## src/rtl/updown_counter_param.sv

```systemverilog
// Parametrised up/down counter with synchronous load, count prescaler,
// optional saturation and a registered wrap pulse.
module updown_counter_param #(
    parameter int             WIDTH    = 8,
    parameter longint unsigned MODULUS = 64'd1 << WIDTH,
    parameter int             PRESCALE = 1,
    parameter bit             SATURATE = 1'b0
) (
    input  logic             Clk,
    input  logic             Reset,
    input  logic             E,
    input  logic             M,
    input  logic             Load,
    input  logic [WIDTH-1:0] D,
    output logic [WIDTH-1:0] Q,
    output logic             Cout,
    output logic             Bout,
    output logic             Wrap
);

    localparam logic [WIDTH-1:0] MAX_VAL  = WIDTH'(MODULUS - 64'd1);
    localparam int               PRE_W    = (PRESCALE > 1) ? $clog2(PRESCALE) : 1;
    localparam logic [PRE_W-1:0] PRE_LAST = PRE_W'(PRESCALE - 1);

    logic [WIDTH-1:0] q_q, q_d;
    logic [PRE_W-1:0] pre_q, pre_d;
    logic             wrap_q, wrap_d;

    // NOTE: every next-state signal gets a default before any branch so no
    // path leaves it unassigned, which would otherwise infer a latch.
    always_comb begin
        q_d    = q_q;
        pre_d  = pre_q;
        wrap_d = 1'b0;
        if (Load) begin
            q_d   = (D > MAX_VAL) ? MAX_VAL : D;
            pre_d = '0;
        end else if (E) begin
            if (pre_q == PRE_LAST) begin
                pre_d = '0;
                if (M) begin
                    if (q_q != MAX_VAL) begin
                        q_d = q_q + WIDTH'(1);
                    end else if (!SATURATE) begin
                        q_d    = '0;
                        wrap_d = 1'b1;
                    end
                end else begin
                    if (q_q != '0) begin
                        q_d = q_q - WIDTH'(1);
                    end else if (!SATURATE) begin
                        q_d    = MAX_VAL;
                        wrap_d = 1'b1;
                    end
                end
            end else begin
                // Direction is not looked at until the prescaler reaches its last count.
                pre_d = pre_q + PRE_W'(1);
            end
        end
    end

    // NOTE: state registers use non-blocking assignments so all flops update
    // together from values sampled before the edge.
    always_ff @(posedge Clk or negedge Reset) begin
        if (!Reset) begin
            q_q    <= '0;
            pre_q  <= '0;
            wrap_q <= 1'b0;
        end else begin
            q_q    <= q_d;
            pre_q  <= pre_d;
            wrap_q <= wrap_d;
        end
    end

    assign Q    = q_q;
    assign Cout = (q_q == MAX_VAL);
    assign Bout = (q_q == '0);
    assign Wrap = wrap_q;

endmodule
```

## config.mk

```make
export PLATFORM = asap7
export DESIGN_NAME = updown_counter_param
export DESIGN_NICKNAME = d
export VERILOG_FILES = /design/src/rtl/updown_counter_param.sv
export SDC_FILE = /design/constraint.sdc
export NUM_CORES = 1
export LEC_CHECK = 0
export BUFFER_PORTS_ARGS = -buffer_cell BUFx2_ASAP7_75t_R
export CORE_MARGIN = 1
export CORE_UTILIZATION = 56
export CORNER = TC
export DETAILED_ROUTE_END_ITERATION = 10
export PLACE_DENSITY = 0.85
export SLEW_MARGIN = 0
export SYNTH_ARGS = -nofsm -noshare
export SYNTH_HDL_FRONTEND = slang
export SYNTH_SLANG_ARGS = --single-unit
```

## constraint.sdc

```tcl
# times in ps, capacitances in fF
create_clock -name Clk -period 690 [get_ports Clk]
set_clock_uncertainty 10 [all_clocks]
set_input_delay 138 -clock Clk [delete_from_list [all_inputs] [get_ports Clk]]
set_output_delay 138 -clock Clk [all_outputs]
set_load 1 [all_outputs]
```

==> After elaboration in Yosys (flattened, before gate mapping) <==
Index checks and enable logic that the tools add are counted.
Widths: inputs -> output; s select.
{ "op_classes": {"addsub": 3, "eq_ne": 3, "muxes": 15, "n_reduce_logical": 4} }
{ "op_table": {"columns": ["op", "n"], "rows": [
  ["$mux 8", 6],
  ["$mux 1", 9],
  ["$add 8x1->8 const B", 1],
  ["$eq 8x8->1 const B", 1],
  ["$logic_not 8->1", 1],
  ["$ne 8x8->1 const B", 1],
  ["$reduce_bool 8->1", 1],
  ["$sub 8x1->8 const B", 1],
  ["$ne 2x2->1 const B", 1],
  ["$reduce_and 2->1", 1],
  ["$reduce_bool 2->1", 1],
  ["$add 1x1->1 const B", 1]
]} }
{ "word_totals": {"reg_bits": 10, "out_inout_bits": 11, "word_cells": 28} }

==> Longest topological paths before layout <==
Gate-level depths: netlist (run 1).
{ "depth": {"word_depth": 6, "ltp_mapped": 6, "ltp_nobuf": 5} }

==> Least setup slack after synthesis (run 1) <==
Ideal clock, no wire load.
{ "synth_timing": {"path_type": "register -> output", "from": "register q_q[4], in the netlist Q[4]", "to": "output Cout", "arrival_ps": 165.3, "slack_ps": 376.7, "path_stages_with_launch": 4, "n_path_buf": 0, "cell_sequence": "DFFASRHQNx1 OR4x1 OR3x1 INVx1"} }
{ "synth_between": {"elab_chain_cells": 1} }
{ "synth_lines": {"columns": ["element", "line_no", "rtl"], "rows": [
  ["from (decl)", "25", "logic [WIDTH-1:0] q_q, q_d;"],
  ["from (signal assigned)", "71", "q_q <= q_d;"],
  ["$eq 8x8->1", "78", "assign Cout = (q_q == MAX_VAL);"],
  ["to (decl)", "16", "output logic Cout,"]
]} }
Every way passes these cells.

==> Final worst setup path (run 1) <==
{ "layout_timing": {"from": "register q_q[3], in the netlist Q[3]", "to": "output Cout"} }
Same word-level chain as after synthesis.

==> results of run 1 <==
-- how the worst max path moves through the flow --
stage               start  endpoint  slack (ps)  depth (start not counted)
floorplan            Q[4]      Cout         377                          3
global placement        M      Q[6]         346                          6
detailed placement      M      Q[6]         344                          6
CTS                  Q[5]      Cout         304                          4
global route         Q[5]      Cout         293                          4
finish               Q[3]      Cout         303                          4
-- cells in the mapped netlist --
master	instances
INVx1	13
AND2x2	12
DFFASRHQNx1	9
AND3x1	7
OA21x2	6
XNOR2x2	6
AO21x1	5
BUFx6f	3
AND4x1	2
AND5x1	2
AO21x2	2
NOR2x1	2
NOR3x1	2
OR3x1	2
OR4x1	2
XNOR2x1	2
AND3x4	1
AO32x1	1
AOI211x1	1
BUFx3	1
NAND2x1	1
OR2x2	1
TIEHIx1	1
XOR2x2	1
-- cell families (layout without fill, tap and decap cells) --
family / Yosys count / in the layout
simple gates: 34 / 34
buf+inv: 17 / 40
compound gates: 15 / 15
xor+xnor: 9 / 9
flops: 9 / 9
other cells: 1 / 9
-- registers in the layout, indices dropped and copies added, names as in the netlist --
signal / flops
Q: 8
Wrap: 1
-- worst min-delay path: cells and delay by family, from the launching register on --
kind,cells,cell delay [ps]
flip-flops,1,70
AO/OA/AOI/OAI,1,23
XOR/XNOR,1,12
-- final cells by class --
type / instances / area (µm²)
fillers: 122 / 5.25
well taps: 32 / 0.933
flip-flops and latches: 9 / 3.41
clock buffers: 4 / 0.292
tie cells: 9 / 0.394
repair buffers: 23 / 1.68
multi-input cells: 58 / 6.37
inverters: 13 / 0.569
-- through the flow --
| step | instance area, µm² | setup slack, ps |
|---|---|---|
| after floorplan | 11.3 | 377 |
| after global placement | 13.4 | 346 |
| after detailed placement | 13.4 | 344 |
| after CTS | 13.6 | 304 |
| after global routing | 13.6 | 293 |
| final | 13.6 | 303 |
-- power by group through the flow --
stage                     clock, µW  sequential [µW]  combinational [µW]
after floorplan                   0             16.5                14.7
after global placement            0             18.0                16.1
after detailed placement          0             18.1                16.2
after CTS                      11.6             17.8                16.3
after global routing           12.4             18.2                17.0
final                          11.7             17.8                16.2
-- layer usage --
metal  GRT usage  vias to the layer above
M1             -                      329
M2         0.130                      463
M3         0.133                       55
M4        0.0263                       13
M5        0.0228                        0
M6             0                        0
M7             0                        -
==> impl_metrics.yaml, run 1 <==
status:
  status: "completed"
clock_tree:
  cts_setup_buffers: 0
  cts_buffer_depth: 2
  h-tree-depth: 1
  clk_pin_slew_ps: 20
  cts_hold_buf: 0
  post_cts_resized: 0
  cts_made_buffers: 3
  clock_latency_ps: 39
  cts_tree: "built"
  cts_num_sinks: 9
  clockRootBuffer: "BUFx2"
setup_path:
  slowest_delay_ps: 88
  r2r_end: "Q[6]"
  r2r_slack_ps: 421
  cp_max_fo: 8
  cp_cell_sequence: "OR4x1 -> OR3x1 -> INVx1 -> BUFx2"
  reg2reg_depth: 5
  slowest_stage: "DFFASRHQNx1"
  cp.buffers_inverters: 2
  crit_required_ps: 542
  cp-start-kind: "register"
  rr_startpoint: "Q[0]"
  endpoint_kind: "output pin"
  path_class: "register to output pin"
  critPathTopFamily: "flip-flops"
  arrival_ps: 239
synthesis:
  ys_types: 24
  ys_warn_count: 1
  synth_top_cell_by_area: "DFFASRHQNx1"
  yosysSeqAreaShare: 0.312
  synth_cells: 85
  synth_compound_area_frac: 0.142
  syn_area_um2: 10.9
  synth_seq_cells: 9
  yosys.area_share.xor_xnor: 0.135
  synth.avg_cell_area_um2: 0.128
  synth_comb_area_leader: "simple AND/OR/NAND/NOR gates"
  synth_top_area_share: 0.312
  synth-simple-area-share: 0.307
  synthAdderAreaFrac: 0
  ys_top_cells_by_area: "DFFASRHQNx1 (31%), AND2x2 (9.6%), XNOR2x2 (8.8%)"
power_and_ir_drop:
  p_seq_frac: 0.389
  ir_worst_vdd_v: 0.000915
  switching_share: 0.352
  total_power_uw: 45.8
  power.leakage_uw: 0.00957
  switchingPower_uw: 16.1
  combinationalPowerShare: 0.355
  cellPowerDensity_nw_per_um2: 3350
  power.internal_uw: 29.6
  pwr-share-clk: 0.255
min_path:
  hold_depth: 2
  worstHoldPathType: "register to register"
  min_to: "Q[6]"
  worstHoldStart: "Q[6]"
layout:
  area_growth_pct: 25.0
  utilization: 0.722
  nets: 130
  final_cell_mix: "BUFx2 (27), INVx1 (13), AND2x2 (12), DFFASRHQNx1 (9), TIEHIx1 (9)"
  antenna_cells: 0
  final_layout_size_suffix_gt1_frac: 0.483
  layout.cells.non_filler: 148
  layout_commonest_cell: "BUFx2"
floorplan:
  start_util: 0.578
  io_pins: 24
  dieArea_um2: 41.2
  coreArea_um2: 18.9
  rows: 16
  chipHeight_um: 6.42
  die_w_um: 6.42
detailed_routing:
  route.m3.wl_um: 100
  wl_um: 202
  route.top_layer_used: "M5"
  vias: 860
  drt-m2-wl_um: 72
  final_antenna_net_count: 0
  drc_errors: 0
  drt_iter0_markers: 7
  dr_wl_m4_um: 19
  via_per_inst: 5.81
  wl_per_cell_um: 1.36
  first_pass_iters: 2
timing:
  worstMarginPinSlew_ps: 71.7
  maxSlewHeadroom: 0.776
  slew_violations: 0
  fin_tns_setup_ps: 0
  min_period_ps: 387
  max_freq_mhz: 2580
  setup_viol: 0
  fin_hold_ws_ps: 78.7
  timing.final.crit_share: 0.561
  hold_viol_final: 0
  rsz0062_at_grt: "false"
placement:
  post-place-cells: 144
  place.gp.congestion: 0.482
  dp_hpwl_um: 158
  port_buffers: 23
global_routing:
  grt.overflow.total: 0
  grt_use_total: 0.0639
  grt_max_degree: 11
  grt_pass1_wl_um: 339
  grt_pass1_vias: 830
run:
  max_cap_viol_count: 0
No activity file was read; power rests on OpenSTA's default activity.
==> run 2: changes to the inputs <==
--- a/config.mk
+++ b/config.mk
@@ -7,10 +7,10 @@
 export LEC_CHECK = 0
 export BUFFER_PORTS_ARGS = -buffer_cell BUFx2_ASAP7_75t_R
 export CORE_MARGIN = 1
-export CORE_UTILIZATION = 56
+export CORE_UTILIZATION = 47
 export CORNER = TC
 export DETAILED_ROUTE_END_ITERATION = 10
-export PLACE_DENSITY = 0.85
+export PLACE_DENSITY = 0.76
 export SLEW_MARGIN = 0
 export SYNTH_ARGS = -nofsm -noshare
 export SYNTH_HDL_FRONTEND = slang
==> constraint.sdc (replaced) <==
# times in ps, capacitances in fF
create_clock -name Clk -period 311 [get_ports Clk]
set_clock_uncertainty 10 [all_clocks]
set_input_delay 62.2 -clock Clk [delete_from_list [all_inputs] [get_ports Clk]]
set_output_delay 62.2 -clock Clk [all_outputs]
set_load 1 [all_outputs]
==> impl_metrics.yaml, run 2 (synthesis results as in run 1) <==
setup_path:
  worstSetupStartpoint: "Q[0]"
  path_class: "register to output pin"
  crit_required_ps: 239
  cp_max_fo: 7
  endpoint_kind: "output pin"
  arrival_ps: 231
  cp-start-kind: "register"
  rr_startpoint: "Q[0]"
clock_tree:
  cts_num_sinks: 9
  clk_pin_slew_ps: 19
  cts_setup_buffers: 0
  clock_latency_ps: 40
  post_cts_resized: 0
  h-tree-depth: 1
  clockRootBuffer: "BUFx2"
  cts_hold_buf: 0
  cts_buffer_depth: 2
  cts_tree: "built"
  cts_made_buffers: 3
layout:
  largest_reg_flops: 8
  layout_commonest_cell: "BUFx2"
  nets: 133
  layout.cells.non_filler: 153
  area_growth_pct: 27.9
  antenna_cells: 0
  final_cell_mix: "BUFx2 (27), INVx1 (13), AND2x2 (12), DFFASRHQNx1 (9), TIEHIx1 (9)"
  final_layout_size_suffix_gt1_frac: 0.496
timing:
  worstMarginPinSlew_ps: 69.1
  fin_tns_setup_ps: 0
  setup_viol: 0
  slew_violations: 0
  timing.final.crit_share: 0.974
  maxSlewHeadroom: 0.784
  min_period_ps: 303
  hold_viol_final: 0
  max_freq_mhz: 3300
  fin_hold_ws_ps: 6.64
  rsz0062_at_grt: "false"
detailed_routing:
  drt-m2-wl_um: 67
  wl_um: 206
  drt_iter0_markers: 11
  drc_errors: 0
  dr_wl_m4_um: 28
  route.top_layer_used: "M5"
  wl_per_cell_um: 1.35
  vias: 851
  final_antenna_net_count: 0
  via_per_inst: 5.56
  route.m3.wl_um: 99
  first_pass_iters: 2
floorplan:
  chipHeight_um: 6.82
  coreArea_um2: 21.8
  die_w_um: 6.82
  rows: 17
  io_pins: 24
  dieArea_um2: 46.5
  start_util: 0.501
global_routing:
  grt_use_total: 0.0613
  grt.overflow.total: 0
  grt_pass1_wl_um: 340
  grt_pass1_vias: 790
  grt_max_degree: 11
placement:
  place.gp.congestion: 0.472
  post-place-cells: 149
  port_buffers: 23
  dp_hpwl_um: 163
status:
  status: "completed"
power_and_ir_drop:
  total_power_uw: 104
  power.leakage_uw: 0.00989
  cellPowerDensity_nw_per_um2: 7410
  ir_worst_vdd_v: 0.00239
min_path:
  worstHoldPathType: "input port to asynchronous set/reset pin"
run:
  max_cap_viol_count: 0
-- run 2: area by class of cell --
type	instances	area [µm²]
fillers	131	7.84
multi-input cells	58	6.37
flip-flops and latches	9	3.41
repair buffers	26	1.94
well taps	34	0.991
inverters	13	0.569
tie cells	9	0.394
clock buffers	4	0.292
-- run 2: path summary, 6_finish.rpt --
kind | endpoint | slack (ps) | cells after the start
setup / recovery | Cout | 8 | 4
hold / removal | Wrap | 7 | 1
setup reg to reg | Q[6] | 44 | 5
hold reg to reg | Q[6] | 77 | 2
max in group asynchronous | Q[3] | 269 | 1
min in group Clk | Q[0] | 46 | 3
-- run 2: critical path, stage by stage (launching register included) --
cell,delay (ps)
DFFASRHQNx1,88
OR3x1,45
OR3x1,31
INVx1,9
BUFx2,18
-- run 2: metal layers --
layer	vias to the layer above	track usage
M2	440	0.122
M1	337	-
M4	15	0.0343
M6	0	0
M3	59	0.118
M7	-	0
M5	0	0.0293
-- run 2: report_power, final --
part / internal [µW] / switching, µW
Clock: 13.0 / 12.7
Sequential: 31.3 / 5.91
Combinational: 23.1 / 17.5
-- run 2: per-stage QoR --
step,util,setup WS (ps),cell area (µm²)
after floorplan,-,62.7,11.3
after global placement,0.627,46.3,13.7
after detailed placement,0.627,44.5,13.7
after CTS,0.640,7.41,14.0
after global routing,0.640,0.824,14.0
final,0.640,8.18,14.0
==> run 3: changes to the inputs <==
--- a/config.mk
+++ b/config.mk
@@ -5,11 +5,13 @@
 export SDC_FILE = /design/constraint.sdc
 export NUM_CORES = 1
 export LEC_CHECK = 0
+export ABC_AREA = 1
 export BUFFER_PORTS_ARGS = -buffer_cell BUFx2_ASAP7_75t_R
 export CORE_MARGIN = 1
-export CORE_UTILIZATION = 47
+export CORE_UTILIZATION = 48
 export CORNER = TC
 export DETAILED_ROUTE_END_ITERATION = 10
+export MAX_ROUTING_LAYER = M5
 export PLACE_DENSITY = 0.76
 export SLEW_MARGIN = 0
 export SYNTH_ARGS = -nofsm -noshare
==> impl_metrics.yaml, run 3 <==
status:
  status: "completed"
synthesis:
  synth_top_cell_by_area: "DFFASRHQNx1"
  synth_top_area_share: 0.264
  synth_cells: 98
  synthFlopType: "DFFASRHQNx1"
  synthTopCellsByCount: "OAI21x1 (13), DFFASRHQNx1 (9), INVx1 (8), NAND2x1 (8), NOR2x1 (8)"
  yosysMostFrequentCell: "OAI21x1"
  ys_top_cells_by_area: "DFFASRHQNx1 (26%), OAI21x1 (12%), AOI22x1 (5.6%)"
  syn_area_um2: 12.9
  yosysSeqAreaShare: 0.264
  ys_warn_count: 1
  ys_types: 28
  async_reset_ff_frac: 1.00
  synth.avg_cell_area_um2: 0.132
  synth_seq_cells: 9
global_routing:
  grt-busiest-layer: "M2"
  grt_max_degree: 11
  grt.overflow.total: 0
  grtUsagem2: 0.140
  m4_usage: 0.00902
  m3_usage: 0.117
  grt_use_total: 0.0803
  grt_pass1_vias: 938
  grt_pass1_wl_um: 403
clock_tree:
  cts_hold_buf: 0
  cts_tree: "built"
  cts_num_sinks: 9
  clockRootBuffer: "BUFx2"
  cts_buffer_depth: 2
  cts_made_buffers: 3
  post_cts_resized: 0
  clk_pin_slew_ps: 18
  h-tree-depth: 1
  clock_latency_ps: 38
layout:
  area_growth_pct: 26.5
  final_layout_size_suffix_gt1_frac: 0.437
  final_area_um2: 16.3
  layout_commonest_cell: "BUFx2"
  nets: 149
  final_cell_mix: "BUFx2 (27), OAI21x1 (13), DFFASRHQNx1 (9), TIEHIx1 (9)"
  largest_reg_flops: 8
  layout.cells.non_filler: 171
  antenna_cells: 0
timing:
  slew_violations: 0
  worst_slack_ps: 8.42
  setup_viol: 0
  maxSlewHeadroom: 0.770
  timing.final.crit_share: 0.973
  worstMarginPinSlew_ps: 73.6
  hold_viol_final: 0
  max_freq_mhz: 3300
  min_period_ps: 303
placement:
  post-place-cells: 163
  dpl_worst_slack_ps: 44.6
  port_buffers: 23
  place_area_um2: 15.7
  place.gp.congestion: 0.502
  dp_hpwl_um: 192
floorplan:
  coreArea_um2: 24.9
  io_pins: 24
  dieArea_um2: 51.7
  rows: 18
  chipHeight_um: 7.19
  die_w_um: 7.19
  start_util: 0.518
detailed_routing:
  first_pass_iters: 2
  drc_errors: 0
  drt_iter0_markers: 18
  via_per_inst: 5.56
  vias: 951
  wl_per_cell_um: 1.37
  wl_um: 234
  final_antenna_net_count: 0
power_and_ir_drop:
  total_power_uw: 118
  cellPowerDensity_nw_per_um2: 7220
  power.leakage_uw: 0.0109
  ir_worst_vdd_v: 0.00315
setup_path:
  cp-start-kind: "register"
  crit_required_ps: 239
  slowest_delay_ps: 79
  endpoint_kind: "output pin"
  cp_cell_sequence: "NOR2x2 -> NAND2x2 -> NOR2x1 -> AND2x2 -> BUFx2"
  path_class: "register to output pin"
  arrival_ps: 230
  slowest_stage: "DFFASRHQNx1"
  cp_max_fo: 6
min_path:
  worstHoldPathType: "input port to asynchronous set/reset pin"
run:
  max_cap_viol_count: 0
## run 3: power breakdown
part | leakage [µW] | internal [µW] | switching, µW
clock | 0.000273 | 13.0 | 12.0
combinational | 0.00909 | 23.6 | 31.9
sequential | 0.00153 | 31.1 | 6.31
## run 3: layout make-up
cell class / count / area [µm²]
fill: 155 / 8.59
multi-input combinational: 69 / 8.16
sequential: 9 / 3.41
timing repair buffer: 28 / 2.11
tap: 36 / 1.05
inverter: 16 / 0.919
tie: 9 / 0.394
clock buffer: 4 / 0.292
## run 3: worst max-delay path: cells and delay by family, from the launching register on
kind / cells / cell delay, ps
and+or+nand+nor: 4 / 94
DFF: 1 / 79
buffers and inverters: 1 / 19
## run 3: per-layer routing
layer | part of all wire | vias up | routed length, µm
M7 | 0 | - | 0
M2 | 0.41 | 507 | 96
M1 | - | 381 | -
M6 | 0 | 0 | 0
M5 | 0.064 | 0 | 15
M4 | 0.056 | 17 | 13
M3 | 0.47 | 46 | 109
## run 3: logic make-up (layout without fill, tap and decap cells)
logic type / after synthesis / after routing / synth area share
buf+inv: 19 / 48 / 0.100
flops: 9 / 9 / 0.264
other cells: 1 / 9 / 0.00339
compound gates: 33 / 33 / 0.297
simple gates: 33 / 33 / 0.297
xor+xnor: 3 / 3 / 0.0384
## run 3: per-stage QoR
stage / util / TNS [ps] / hold WS, ps
5_1_grt: 0.656 / -1.71 / 7.51
6_report: 0.656 / 0 / 9.11
3_5_place_dp: 0.630 / 0 / 54.9
3_3_place_gp: 0.630 / 0 / 54.5
4_1_cts: 0.645 / 0 / 8.36
2_1_floorplan: - / 0 / 31.0
## run 3: timing repair
item                       in CTS  in global routing
setup endpoints to repair       1                  2
setup buffers                   1                  3
hold endpoints to repair        0                  0
pin swaps                       0                  1
## run 3: path summary, 6_finish.rpt
check                           slack [ps]  endpoint  depth (start not counted)  startpoint
worst min-delay path                     9      Q[7]                          1       Reset
worst max-delay path                     8      Cout                          5        Q[1]
worst max register to register          65      Q[2]                          6        Q[0]
min in group Clk                        32      Q[4]                          3        D[4]
worst min register to register          69      Q[7]                          2        Q[7]
max in group asynchronous              268      Q[2]                          1       Reset
